`config.mk`:
```
export PLATFORM = ihp-sg13g2
export DESIGN_NAME = instr_fetch
export DESIGN_NICKNAME = d
export VERILOG_FILES = /design/src/rtl/fetch_pkg.sv /design/src/rtl/instr_fetch.sv
export SDC_FILE = /design/constraint.sdc
export NUM_CORES = 1
export LEC_CHECK = 0
export BUFFER_PORTS_ARGS = -buffer_cell sg13g2_buf_2
export CAP_MARGIN = 20
export CORE_UTILIZATION = 40
export CTS_CLUSTER_DIAMETER = 40
export DETAILED_ROUTE_END_ITERATION = 10
export PLACE_DENSITY = 0.75
export SETUP_SLACK_MARGIN = 0.2
export SLEW_MARGIN = 20
export SYNTH_ARGS = -nofsm -noshare
export SYNTH_HDL_FRONTEND = slang
export SYNTH_SLANG_ARGS = --single-unit
```
`constraint.sdc`:
```
create_clock -name clk -period 1.3 [get_ports clk]
set_input_delay 0.325 -clock clk [delete_from_list [all_inputs] [get_ports clk]]
set_output_delay 0.325 -clock clk [all_outputs]
set_load 0.02 [all_outputs]
```
`src/rtl/fetch_pkg.sv`:
```
// -----------------------------------------------------------------------------
// fetch_pkg
// Shared definitions for the instruction fetch stage: data width, the reset
// instruction (addi x0,x0,0), the PC alignment mask and the fetch FSM states.
// No ports (package).
// -----------------------------------------------------------------------------
package fetch_pkg;

    localparam int               XLEN       = 32;
    localparam logic [XLEN-1:0]  NOP_INSTR  = 32'h0000_0013;
    localparam logic [1:0]       ALIGN_MASK = 2'b11;

    // IDLE  : one cycle after reset release, no request
    // REQ   : request presented for the current pc
    // WAIT  : one request outstanding, waiting for its response
    // DRAIN : request outstanding but redirected; its response is dropped
    // HOLD  : instruction held until decode accepts it
    // ERR   : misaligned pc seen; waiting for a redirect
    typedef enum logic [2:0] {
        ST_IDLE  = 3'd0,
        ST_REQ   = 3'd1,
        ST_WAIT  = 3'd2,
        ST_DRAIN = 3'd3,
        ST_HOLD  = 3'd4,
        ST_ERR   = 3'd5
    } fetch_state_t;

    // Word alignment test on the low address bits.
    function automatic logic is_aligned(input logic [1:0] lsb);
        return (lsb & ALIGN_MASK) == 2'b00;
    endfunction

endpackage

```
`src/rtl/instr_fetch.sv`:
```
// -----------------------------------------------------------------------------
// instr_fetch
// Fetch stage between the PC register and decode. Presents pc to instruction
// memory over a valid/ready request channel, keeps exactly one request in
// flight, holds the returned word (with its pc) until decode accepts it, and
// generates the single-cycle pc_en strobe for the PC register. Handles
// redirects (flush) and misaligned pc values (sticky misaligned_err).
//
// Ports
//   clk             in   rising-edge clock
//   rst             in   asynchronous reset, active low
//   pc              in   current PC from the PC register
//   pc_en           out  PC register loads its next value at this edge
//   flush           in   redirect; PC source selects the target this cycle
//   imem_req_valid  out  fetch request valid
//   imem_req_ready  in   memory accepts the request
//   imem_req_addr   out  fetch address
//   imem_rsp_valid  in   response data valid
//   imem_rsp_data   in   fetched word
//   instr           out  held instruction (NOP_INSTR after reset)
//   instr_pc        out  PC of instr
//   instr_valid     out  instr is valid
//   instr_ready     in   decode consumes instr
//   misaligned_err  out  sticky: pc[1:0] != 0 at request time
// -----------------------------------------------------------------------------
module instr_fetch #(
    parameter int              XLEN      = fetch_pkg::XLEN,
    parameter logic [XLEN-1:0] NOP_INSTR = XLEN'(fetch_pkg::NOP_INSTR)
) (
    input  logic            clk,
    input  logic            rst,
    input  logic [XLEN-1:0] pc,
    output logic            pc_en,
    input  logic            flush,
    output logic            imem_req_valid,
    input  logic            imem_req_ready,
    output logic [XLEN-1:0] imem_req_addr,
    input  logic            imem_rsp_valid,
    input  logic [XLEN-1:0] imem_rsp_data,
    output logic [XLEN-1:0] instr,
    output logic [XLEN-1:0] instr_pc,
    output logic            instr_valid,
    input  logic            instr_ready,
    output logic            misaligned_err
);
    import fetch_pkg::*;

    fetch_state_t    r_state;
    fetch_state_t    w_next;

    logic [XLEN-1:0] r_req_pc;
    logic [XLEN-1:0] r_instr;
    logic [XLEN-1:0] r_instr_pc;
    logic            r_instr_valid;
    logic            r_mis_err;

    logic            w_aligned;
    logic            w_hs;

    assign w_aligned = is_aligned(pc[1:0]);
    assign w_hs      = imem_req_valid & imem_req_ready;

    // pc only moves on pc_en, so the address is stable while a request stalls.
    assign imem_req_addr  = pc;
    assign instr          = r_instr;
    assign instr_pc       = r_instr_pc;
    assign instr_valid    = r_instr_valid;
    assign misaligned_err = r_mis_err;

    // -------------------------------------------------------------------------
    // State register
    // -------------------------------------------------------------------------
    always_ff @(posedge clk or negedge rst) begin
        if (!rst) r_state <= ST_IDLE;
        else      r_state <= w_next;
    end

    // -------------------------------------------------------------------------
    // Next-state logic
    // -------------------------------------------------------------------------
    always_comb begin
        w_next = r_state;
        case (r_state)
            ST_IDLE: w_next = ST_REQ;
            ST_REQ: begin
                // The request is withdrawn while flushing, so a handshake can
                // never coincide with a redirect here; stay and re-request at
                // the new pc next cycle.
                if (flush)           w_next = ST_REQ;
                else if (!w_aligned) w_next = ST_ERR;
                else if (w_hs)       w_next = ST_WAIT;
            end
            ST_WAIT: begin
                if (flush && imem_rsp_valid) w_next = ST_REQ;   // response dropped
                else if (flush)              w_next = ST_DRAIN;
                else if (imem_rsp_valid)     w_next = ST_HOLD;
            end
            // The response of the redirected request must still be swallowed
            // before a new request can go out (one in flight at a time).
            ST_DRAIN: if (imem_rsp_valid)        w_next = ST_REQ;
            ST_HOLD:  if (flush || instr_ready)  w_next = ST_REQ;
            ST_ERR:   if (flush)                 w_next = ST_REQ;
            default:                             w_next = ST_IDLE;
        endcase
    end

    // -------------------------------------------------------------------------
    // Output logic (combinational strobes)
    // -------------------------------------------------------------------------
    always_comb begin
        pc_en          = 1'b0;
        imem_req_valid = 1'b0;
        case (r_state)
            ST_REQ: begin
                imem_req_valid = ~flush & w_aligned;
                pc_en          = flush;
            end
            ST_WAIT,
            ST_DRAIN,
            ST_ERR:  pc_en = flush;
            ST_HOLD: pc_en = flush | instr_ready;
            default: begin
                pc_en          = 1'b0;
                imem_req_valid = 1'b0;
            end
        endcase
    end

    // -------------------------------------------------------------------------
    // Datapath registers: request pc, held instruction, error flag
    // -------------------------------------------------------------------------
    always_ff @(posedge clk or negedge rst) begin
        if (!rst) begin
            r_req_pc      <= '0;
            r_instr       <= NOP_INSTR;
            r_instr_pc    <= '0;
            r_instr_valid <= 1'b0;
            r_mis_err     <= 1'b0;
        end else begin
            case (r_state)
                ST_REQ: begin
                    if (w_hs) r_req_pc <= pc;
                    if (!flush && !w_aligned) r_mis_err <= 1'b1;
                end
                ST_WAIT: begin
                    if (imem_rsp_valid && !flush) begin
                        r_instr       <= imem_rsp_data;
                        r_instr_pc    <= r_req_pc;
                        r_instr_valid <= 1'b1;
                    end
                end
                // Flush and accept both retire the held word.
                ST_HOLD: if (flush || instr_ready) r_instr_valid <= 1'b0;
                ST_ERR:  if (flush)                r_mis_err     <= 1'b0;
                default: ;
            endcase
        end
    end

endmodule

```
==> run summary, run 1 <==
================================================================================
Clock slew at reported path FFs ...................................      0.04 ns
Num tapcells ......................................................            0
Pre-CTS setup slack ...............................................  -0.02828 ns
Metal3 Use GR .....................................................       10.41%
Post-route cell area ..............................................    10100 µm²
Floorplan die width ...............................................     172.3 µm
Overall die height ................................................     172.3 µm
Worst-case vdd ir drop ............................................      7990 µV
I/O pins ..........................................................          170
Result of the run ................................................. finished, violations left
Critical Path Fanout Max ..........................................            3
Clock sink count ..................................................          101
Gr ovfl total .....................................................            0
Std-Cell Rows .....................................................           35
Starting utilization of the core area .............................       41.65%
Sequential cell area ..............................................     4952 µm²
Final Net Count ...................................................          566
Violated checks ................................................... max-fanout violations, negative setup slack
Synthesized area per cell .........................................    25.82 µm²
CTS Hold Bufs .....................................................            0
Final slew viol count .............................................            0
Number of buffer cells added on primary ports .....................          169
Minimum period implied by the final worst setup slack .............     1.348 ns
Final Skew ........................................................  0.003980 ns
Share of synthesized area occupied by flip-flops and latches ......       65.63%
Global-route wire length before repair ............................     22180 µm
H-tree levels .....................................................            4
Total of flip-flops plus latches after synthesis ..................          101
First drt pass iteration count ....................................            4
Yosys top cell area share .........................................       65.63%
Most used DFF post-synth .......................................... sg13g2_dfrbpq_1
TritonCTS Buffers .................................................           17
Core area .........................................................    18100 µm²
Leak pwr ..........................................................     590.1 nW
Startpoint class of the critical path .............................    flip-flop
Largest cells by area after synthesis ............................. sg13g2_dfrbpq_1 66%, sg13g2_mux2_1 21%, sg13g2_buf_1 3.7%, sg13g2_o21ai_1 1.4%, sg13g2_buf_8 0.94%
Power density over cell area ...................................... 783.7 nW/µm²
Number of antenna violations at the first check in global routing .            0
Kind of capture point of the worst setup path .....................    flip-flop
Iteration-0 DRC count of the detailed router ......................          124
Avg WL per Cell ...................................................     29.74 µm
Routability congestion estimate ...................................       0.5577
Critical path required time .......................................      1.50 ns
Setup CP Type .....................................................      reg2reg
Synth warn ........................................................            1
Final cell count without fillers ..................................          505
Clock latency reported for the late side of the worst-skew pair ...      0.33 ns
Max Root-Sink Buffers .............................................            2
Number of routed nets with antenna violations .....................            0
Final WS setup ....................................................  -0.04803 ns
Worst-case headroom to the max-slew limit .........................       90.73%
Number of DRC violations after detailed routing ...................            0
Placed Instances ..................................................          458
Cell area after synthesis .........................................     7539 µm²
Floorplan die area ................................................    29680 µm²
GRT Metal4 Usage ..................................................     0.07669%
Most instantiated cells after synthesis ........................... 101 x sg13g2_dfrbpq_1, 88 x sg13g2_mux2_1, 38 x sg13g2_buf_1, 12 x sg13g2_o21ai_1, 7 x sg13g2_inv_1
Half-perimeter wire length after placement ........................     11970 µm
Worst hold-check path type ........................................       in2reg
Fraction of final layout cells with drive strength greater than 1 .       46.14%
Final hold viol count .............................................            0
Nets in the synthesized netlist ...................................          362
Unique masters post-synth .........................................           30
Max Freq ..........................................................   0.7418 GHz
Pins over their fanout limit ......................................            1
GRT Total Usage ...................................................       6.743%
Largest net degree at the start of global routing .................           17
Area grow syn2layout ..............................................       33.96%
Final critical-path share of the clock period .....................       103.7%
Cell type with the highest aggregate area in the netlist .......... sg13g2_dfrbpq_1
Fillcell total ....................................................          911
Peak-usage layer in the global routing report .....................       Metal2
Fraction of Metal2 tracks used by global routing ..................       17.21%
RSZ-0062 raised after global routing ..............................         true
Number of instances in the synthesized netlist ....................          292
CTS tree ..........................................................         done
WL final ..........................................................     15020 µm
Count of maximum capacitance violations ...........................            0
Total via count after detailed routing ............................         2716
Slew of the pin with the lowest slew margin .......................    0.2325 ns
Placed cell areas .................................................     9085 µm²
Clock tree root buffer cell ....................................... sg13g2_buf_4
Drt via density ...................................................        5.378
Antenna Cells .....................................................            0
Area used by multi-input combinational logic ......................     2105 µm²
Cell with the most instances after synthesis ...................... sg13g2_dfrbpq_1
Arrival time of data at the critical path endpoint ................      1.55 ns
Count of final setup violators ....................................            2
Via count of the first global-routing pass ........................         3065
================================================================================
power by group:
part | switching (mW) | total, mW | internal (mW)
combinational | 0.431 | 0.995 | 0.564
sequential | 0.202 | 5.21 | 5.01
clock | 0.752 | 1.71 | 0.953
metrics by stage:
| step | power, mW | utilization (%) | setup TNS (ns) | hold WS, ns |
|---|---|---|---|---|
| after floorplan | 5.762 | - | 0 | 0.2593 |
| after global placement | 6.164 | 50.20 | 0 | 0.2742 |
| after detailed placement | 6.195 | 50.20 | -0.2604 | 0.2833 |
| after CTS | 7.948 | 54.58 | -0.0004454 | 0.1201 |
| after global routing | 8.199 | 55.80 | -0.2772 | 0.1002 |
| final | 7.915 | 55.80 | -0.06014 | 0.1330 |
registers in the layout, indices dropped and copies added (netlist names):
register and flops:
instr 32, r_state 3, r_req_pc 32, instr_pc 32, instr_valid 1, misaligned_err 1
cell type report:
class / instances / share of cell area, %
flip-flops and latches: 101 / 49.03
repair buffers: 231 / 25.17
multi-input cells: 137 / 20.84
clock buffers: 17 / 3.881
clock inverters: 11 / 0.5929
inverters: 8 / 0.4851
worst max-delay path, cell delays in order, from the launching register on:
cell and delay [ns]:
sg13g2_dfrbpq_2 0.21, sg13g2_or3_1 0.15, sg13g2_buf_1 0.07, sg13g2_buf_1 0.06, sg13g2_buf_1 0.07, sg13g2_buf_2 0.08, sg13g2_buf_1 0.06, sg13g2_buf_1 0.06
sg13g2_buf_1 0.06, sg13g2_buf_1 0.06, sg13g2_or4_1 0.15, sg13g2_and3_1 0.09, sg13g2_o21ai_1 0.08
placed cells by master (no fill, tap or decap), types with 2 or more instances in the layout:
| cell | n |
|---|---|
| sg13g2_nor2_1 | 3 |
| sg13g2_dfrbpq_2 | 2 |
| sg13g2_nor2b_1 | 4 |
| sg13g2_buf_1 | 26 |
| sg13g2_o21ai_1 | 12 |
| sg13g2_nand3_1 | 2 |
| sg13g2_buf_16 | 5 |
| sg13g2_inv_1 | 18 |
| sg13g2_and2_1 | 2 |
| sg13g2_mux2_2 | 3 |
| sg13g2_buf_2 | 176 |
| sg13g2_dfrbpq_1 | 99 |
| sg13g2_mux2_1 | 88 |
| sg13g2_buf_4 | 5 |
| sg13g2_a21oi_1 | 2 |
| sg13g2_nand2_1 | 5 |
| sg13g2_buf_8 | 36 |
| sg13g2_or2_1 | 2 |
path summary, 6_finish.rpt:
kind | start | endpoint | cells past startpoint | slack, ns
max | r_state[2] | r_state[0] | 12 | -0.05
min | imem_rsp_data[4] | instr[4] | 2 | 0.13
max reg2reg | r_state[2] | r_state[0] | 12 | -0.05
min reg2reg | instr[4] | instr[4] | 2 | 0.29
max in group asynchronous | rst | instr[9] | 3 | 0.65
min in group asynchronous | rst | instr[28] | 1 | 0.26
kinds of logic (layout without fill, tap and decap cells):
logic type      count (synthesis)  in the layout  synth area share (%)
simple gates                   29             29                 3.658
flops                         101            101                 65.63
mux                            91             91                 21.97
compound gates                 17             17                 2.190
buf+inv                        54            267                 6.546
timing repair:
action                     CTS  global route
hold endpoints to repair     0             0
setup buffers               18             1
setup endpoints to repair   72            88
pin swaps                    3             2
resized for setup           18            27
cloned                       0             0
layer usage:
layer	share of wire [%]	wire length [µm]
Metal2	57	8492
Metal3	42	6348
Metal4	1.2	178
Metal5	0	0
(Power assumes the default switching activity.)
==> inputs of run 2 (changes only) <==
--- a/config.mk
+++ b/config.mk
@@ -10,6 +10,7 @@
 export CORE_UTILIZATION = 40
 export CTS_CLUSTER_DIAMETER = 40
 export DETAILED_ROUTE_END_ITERATION = 10
+export MAX_ROUTING_LAYER = Metal4
 export PLACE_DENSITY = 0.75
 export SETUP_SLACK_MARGIN = 0.2
 export SLEW_MARGIN = 20
==> run summary, run 2 (synthesis results as in run 1) <==
================================================================================
Worst hold-check path type ........................................       in2reg   unchanged
Final critical-path share of the clock period .....................       103.7%   about the same
Clock latency reported for the late side of the worst-skew pair ...      0.33 ns   about the same
TritonCTS Buffers .................................................           17   unchanged
Half-perimeter wire length after placement ........................     11970 µm   unchanged
Floorplan die area ................................................    29680 µm²   unchanged
Most common library cell in the layout ignoring fill and taps ..... sg13g2_buf_2   unchanged
Iteration-0 DRC count of the detailed router ......................          142   was 124
Avg WL per Cell ...................................................     29.72 µm   was 29.74 µm
Num tapcells ......................................................            0   unchanged
Via count of the first global-routing pass ........................         3087   was 3065
Count of maximum capacitance violations ...........................            0   unchanged
Critical path required time .......................................      1.50 ns   about the same
Pins over their fanout limit ......................................            1   unchanged
Setup CP Type .....................................................      reg2reg   unchanged
Slew of the pin with the lowest slew margin .......................    0.2245 ns   was 0.2325 ns
Final hold viol count .............................................            0   unchanged
Clock slew at reported path FFs ...................................      0.04 ns   about the same
Final cell count without fillers ..................................          506   was 505
Max Freq ..........................................................   0.7420 GHz   was 0.7418 GHz
RSZ-0062 raised after global routing ..............................         true   unchanged
Floorplan die width ...............................................     172.3 µm   unchanged
Number of antenna violations at the first check in global routing .            0   unchanged
Clock tree root buffer cell ....................................... sg13g2_buf_4   unchanged
Post-route cell area ..............................................    10110 µm²   was 10100 µm²
Routability congestion estimate ...................................       0.6985   was 0.5577
Arrival time of data at the critical path endpoint ................      1.55 ns   about the same
Slack of the worst reg-to-reg path ................................     -0.05 ns   about the same
Number of DRC violations after detailed routing ...................            0   unchanged
Antenna Cells .....................................................            0   unchanged
Total via count after detailed routing ............................         2706   was 2716
Count of final setup violators ....................................            2   unchanged
I/O pins ..........................................................          170   unchanged
CTS tree ..........................................................         done   unchanged
Minimum period implied by the final worst setup slack .............     1.348 ns   about the same
Gr ovfl total .....................................................            0   unchanged
Overall die height ................................................     172.3 µm   unchanged
WL final ..........................................................     15040 µm   was 15020 µm
Final Skew ........................................................  0.003820 ns   was 0.003980 ns
Result of the run ................................................. finished, violations left   unchanged
Power density over cell area ...................................... 782.9 nW/µm²   was 783.7 nW/µm²
Final slew viol count .............................................            0   unchanged
Global-route wire length before repair ............................     22220 µm   was 22180 µm
Worst-case headroom to the max-slew limit .........................       91.05%   was 90.73%
Largest net degree at the start of global routing .................           17   unchanged
Violated checks ................................................... max-fanout violations, negative setup slack   unchanged
Kind of capture point of the worst setup path .....................    flip-flop   unchanged
Number of routed nets with antenna violations .....................            0   unchanged
Core area .........................................................    18100 µm²   unchanged
Final WS setup ....................................................  -0.04766 ns   was -0.04803 ns
Clock sink count ..................................................          101   unchanged
Most frequent cells in the layout ................................. 176 x sg13g2_buf_2, 99 x sg13g2_dfrbpq_1, 88 x sg13g2_mux2_1   unchanged
Std-Cell Rows .....................................................           35   unchanged
First drt pass iteration count ....................................            4   unchanged
Critical Path Fanout Max ..........................................            3   unchanged
Drt via density ...................................................        5.348   was 5.378
Number of buffer cells added on primary ports .....................          169   unchanged
Leak pwr ..........................................................     589.8 nW   was 590.1 nW
Startpoint class of the critical path .............................    flip-flop   unchanged
Starting utilization of the core area .............................       41.65%   unchanged
Worst-case vdd ir drop ............................................      7971 µV   was 7990 µV
Max Root-Sink Buffers .............................................            2   unchanged
Fraction of final layout cells with drive strength greater than 1 .       46.05%   was 46.14%
Placed Instances ..................................................          458   unchanged
H-tree levels .....................................................            4   unchanged
Fillcell total ....................................................          910   was 911
Final Net Count ...................................................          567   was 566
Area grow syn2layout ..............................................       34.06%   was 33.96%
Placed cell areas .................................................     9085 µm²   unchanged
GRT Total Usage ...................................................       9.328%   was 6.743%
================================================================================
## run 2: changes by cell type in the layout (fill, tap and decap cells not counted), sizes merged
cell,delta
buf,+1
## run 2: routing by layer
| metal | global-route usage (%) | vias up | wire, µm |
|---|---|---|---|
| Metal1 | - | 1476 | - |
| Metal2 | 17.16 | 1204 | 8551 |
| Metal3 | 10.43 | 26 | 6373 |
| Metal4 | 0.07669 | 0 | 114 |
| Metal5 | - | - | 0 |
## run 2: final timing paths
| kind | cells past startpoint | endpoint | start |
|---|---|---|---|
| worst min-delay path | 2 | instr[4] | imem_rsp_data[4] |
| worst max-delay path | 12 | r_state[0] | r_state[2] |
| worst max register to register | 12 | r_state[0] | r_state[2] |
| min in group asynchronous | 1 | instr[28] | rst |
| max in group asynchronous | 3 | instr[9] | rst |
| worst min register to register | 2 | instr[4] | instr[4] |
## run 2: final cells by class
class	count	area, µm²	area share [%]
clock inverters	11	59.88	0.5925
flip-flops and latches	101	4952	48.99
clock buffers	17	391.9	3.878
multi-input cells	137	2105	20.83
repair buffers	232	2549	25.22
inverters	8	48.99	0.4847
## run 2: what timing repair did
item / 4_1_cts / 5_1_grt
resized for setup: 18 / 27
gates cloned: 0 / 0
endpoints found under the setup margin: 72 / 88
setup buffers: 18 / 2
hold buffers: 0 / 0
endpoints found under the hold margin: 0 / 0
pin swaps: 3 / 2
## run 2: through the flow
stage	setup TNS (ns)	power, mW	util, %	setup WS [ns]	hold slack (ns)
after global routing	-0.2761	8.197	55.84	-0.1087	0.1021
after CTS	-0.0004454	7.948	54.58	-0.0004454	0.1201
after detailed placement	-0.2604	6.195	50.20	-0.02828	0.2833
after global placement	0	6.164	50.20	0.02388	0.2742
after floorplan	0	5.762	-	0.1143	0.2593
final	-0.06028	7.912	55.84	-0.04766	0.1353
## run 2: power by group
group          internal (mW)  switching [mW]
registers               5.01           0.204
logic                  0.564           0.431
clock network          0.953           0.747
total                   6.53            1.38
## run 2: worst max-delay path, cell delays in order, from the launching register on
cell,delay [ns]
sg13g2_dfrbpq_2,0.21
sg13g2_or3_1,0.15
sg13g2_buf_1,0.08
sg13g2_buf_1,0.06
sg13g2_buf_1,0.07
sg13g2_buf_2,0.08
sg13g2_buf_1,0.06
sg13g2_buf_1,0.06
sg13g2_buf_1,0.06
sg13g2_buf_1,0.06
sg13g2_or4_1,0.15
sg13g2_and3_1,0.09
sg13g2_o21ai_1,0.08
==> inputs of run 3 (changes only) <==
--- a/config.mk
+++ b/config.mk
@@ -7,12 +7,13 @@
 export LEC_CHECK = 0
 export BUFFER_PORTS_ARGS = -buffer_cell sg13g2_buf_2
 export CAP_MARGIN = 20
-export CORE_UTILIZATION = 40
+export CORE_UTILIZATION = 50
 export CTS_CLUSTER_DIAMETER = 40
 export DETAILED_ROUTE_END_ITERATION = 10
 export MAX_ROUTING_LAYER = Metal4
-export PLACE_DENSITY = 0.75
+export PLACE_DENSITY = 0.89
 export SETUP_SLACK_MARGIN = 0.2
+export SKIP_LAST_GASP = 1
 export SLEW_MARGIN = 20
 export SYNTH_ARGS = -nofsm -noshare
 export SYNTH_HDL_FRONTEND = slang
==> run summary, run 3 (synthesis results as in run 1) <==
================================================================================
Floorplan die width ...............................................     157.8 µm   was 172.3 µm
H-tree levels .....................................................            4   unchanged
Setup CP Type .....................................................      reg2out   was reg2reg
Worst hold-check path type ........................................       in2reg   unchanged
Most frequent cells in the layout ................................. 177 x sg13g2_buf_2, 99 x sg13g2_dfrbpq_1, 88 x sg13g2_mux2_1   was 176 x sg13g2_buf_2, 99 x sg13g2_dfrbpq_1, 88 x sg13g2_mux2_1
CTS tree ..........................................................         done   unchanged
Number of buffer cells added on primary ports .....................          169   unchanged
Startpoint class of the critical path .............................    flip-flop   unchanged
Iteration-0 DRC count of the detailed router ......................          144   was 142
CTS Hold Bufs .....................................................            0   unchanged
Beginning of the worst register-to-register path ..................   r_state[0]   was r_state[2]
Most common library cell in the layout ignoring fill and taps ..... sg13g2_buf_2   unchanged
Critical Path Fanout Max ..........................................            4   was 3
I/O pins ..........................................................          170   unchanged
First drt pass iteration count ....................................            4   unchanged
Number of routed nets with antenna violations .....................            0   unchanged
Via count of the first global-routing pass ........................         3129   was 3087
Int Power .........................................................     6.492 mW   was 6.530 mW
Post-route cell area ..............................................     9714 µm²   was 10110 µm²
Largest net degree at the start of global routing .................           17   unchanged
Final critical-path share of the clock period .....................       102.5%   was 103.7%
Floorplan die area ................................................    24900 µm²   was 29680 µm²
Crit-path cells ................................................... nor2b_2 > or2_1 > a22oi_1 > o21ai_1 > buf_2   was or3_1 > buf_1 > buf_1 > buf_1 > buf_2 > buf_1 > buf_1 > buf_1 > buf_1 > or4_1 > and3_1 > o21ai_1
Kind of capture point of the worst setup path ..................... primary output   was flip-flop
Power density over cell area ...................................... 815.4 nW/µm²   was 782.9 nW/µm²
Number of antenna violations at the first check in global routing .            0   unchanged
Sw Ratio ..........................................................       18.04%   was 17.46%
Final Net Count ...................................................          556   was 567
Number of DRC violations after detailed routing ...................            0   unchanged
Worst-case vdd ir drop ............................................     10240 µV   was 7971 µV
Std-Cell Rows .....................................................           32   was 35
Sequential cell area ..............................................     4952 µm²   unchanged
Avg WL per Cell ...................................................     32.18 µm   was 29.72 µm
TritonCTS Buffers .................................................           17   unchanged
Minimum period implied by the final worst setup slack .............     1.332 ns   was 1.348 ns
Max Root-Sink Buffers .............................................            2   unchanged
Clock latency reported for the late side of the worst-skew pair ...      0.33 ns   about the same
Overall die height ................................................     157.8 µm   was 172.3 µm
Critical-path top delay cell ...................................... sg13g2_dfrbpq_2   unchanged
Gr ovfl total .....................................................            0   unchanged
Violated checks ................................................... max-fanout violations, negative setup slack   unchanged
Clock tree root buffer cell ....................................... sg13g2_buf_4   unchanged
Critical path required time .......................................      0.98 ns   was 1.50 ns
Starting utilization of the core area .............................       50.92%   was 41.65%
Pins over their fanout limit ......................................            1   unchanged
Worst min-delay path startpoint ................................... imem_rsp_data[1]   was imem_rsp_data[4]
Half-perimeter wire length after placement ........................     12530 µm   was 11970 µm
Fillcell total ....................................................          661   was 910
Result of the run ................................................. finished, violations left   unchanged
Final Skew ........................................................  0.002922 ns   was 0.003820 ns
Final hold viol count .............................................            0   unchanged
Drt via density ...................................................        5.703   was 5.348
Crit path launch ..................................................   r_state[0]   was r_state[2]
Leak pwr ..........................................................     401.3 nW   was 589.8 nW
Area used by multi-input combinational logic ......................     2101 µm²   was 2105 µm²
Antenna Cells .....................................................            0   unchanged
Core area .........................................................    14810 µm²   was 18100 µm²
GRT Total Usage ...................................................       11.69%   was 9.328%
Placed cell areas .................................................     9057 µm²   was 9085 µm²
Worst-case headroom to the max-slew limit .........................       90.41%   was 91.05%
Count of final setup violators ....................................            2   unchanged
Combined buffer and inverter count along the critical path ........            1   was 8
RSZ-0062 raised after global routing ..............................         true   unchanged
Area grow syn2layout ..............................................       28.86%   was 34.06%
Final WS setup ....................................................  -0.03249 ns   was -0.04766 ns
Fraction of final layout cells with drive strength greater than 1 .       45.66%   was 46.05%
Slew of the pin with the lowest slew margin .......................    0.2404 ns   was 0.2245 ns
Final slew viol count .............................................            0   unchanged
Post-route total power ............................................     7.921 mW   was 7.912 mW
Largest delay share family, worst path ............................   flip-flops   was buffers and inverters
Switching power of the nets .......................................     1.429 mW   was 1.382 mW
Routability congestion estimate ...................................       0.6894   was 0.6985
Total via count after detailed routing ............................         2823   was 2706
Global-route wire length before repair ............................     23210 µm   was 22220 µm
Clock slew at reported path FFs ...................................      0.04 ns   about the same
Fraction of power consumed by sequential logic ....................        66.0%   was 65.9%
Clock sink count ..................................................          101   unchanged
Num tapcells ......................................................            0   unchanged
Share of the core filled with cells in the final layout ...........       65.61%   was 55.84%
Max Freq ..........................................................   0.7505 GHz   was 0.7420 GHz
WL final ..........................................................     15930 µm   was 15040 µm
Arrival time of data at the critical path endpoint ................      1.01 ns   was 1.55 ns
Clock power share .................................................        21.8%   was 21.5%
Worst stage delay on the critical path ............................      0.20 ns   was 0.21 ns
Count of maximum capacitance violations ...........................            0   unchanged
Power share of the combinational group ............................        12.2%   was 12.6%
================================================================================
==> run 3: changes by cell type in the layout (fill, tap and decap cells not counted), sizes merged <==
| cell | change |
|---|---|
| buf | -11 |
==> run 3: what timing repair did <==
action	4_1_cts	5_1_grt
pin swaps	3	2
resized for setup	12	16
endpoints found under the setup margin	30	87
setup buffers	9	2
==> run 3: layout make-up <==
| class | count | area share [%] |
|---|---|---|
| Timing Repair Buffer | 221 | 22.23 |
| Clock buffer | 17 | 4.034 |
| Sequential cell | 101 | 50.97 |
| Clock inverter | 11 | 0.6164 |
| Inverter | 8 | 0.5230 |
| Multi-Input combinational cell | 137 | 21.63 |
==> run 3: worst register-to-register path, delay by kind of cell, from the launching register on <==
kind	cells	stage delay (ns)
buffers and inverters	6	0.50
AND/OR/NAND/NOR	2	0.21
flip-flops	1	0.20
multiplexers	1	0.15
==> run 3: power groups by stage <==
stage                     registers, mW  clock network (mW)  logic, mW
after detailed placement           5.28                   0      0.937
final                              5.23                1.73      0.966
after global placement             5.25                   0      0.894
after CTS                          5.24                1.76      0.961
after floorplan                    5.30                   0      0.458
after global routing               5.28                1.89       1.04
==> run 3: per-layer routing <==
layer	GRT usage [%]	vias to the layer above	wire [µm]
Metal5	-	-	0
Metal4	0.1104	0	217
Metal3	11.81	43	6189
Metal2	23.10	1327	9522
Metal1	-	1453	-
==> run 3: through the flow <==
stage               hold slack, ns   TNS, ns  setup WS [ns]  cells
global placement            0.2735         0        0.02806    456
finish                      0.1292  -0.05321       -0.03249    495
CTS                         0.1161  -0.01915       -0.01104    493
detailed placement          0.2765  -0.02095       -0.01489    456
floorplan                   0.2593         0         0.1143    292
global route                0.1077   -0.1636       -0.09081    495
==> run 3: worst paths after layout <==
kind | end | slack (ns) | cells after the start
hold / removal | instr[1] | 0.13 | 2
hold reg to reg | r_req_pc[1] | 0.28 | 1
setup / recovery | pc_en | -0.03 | 5
min in group asynchronous | r_req_pc[2] | 0.32 | 2
setup reg to reg | instr[23] | 0.12 | 9
max in group asynchronous | instr[16] | 0.60 | 3
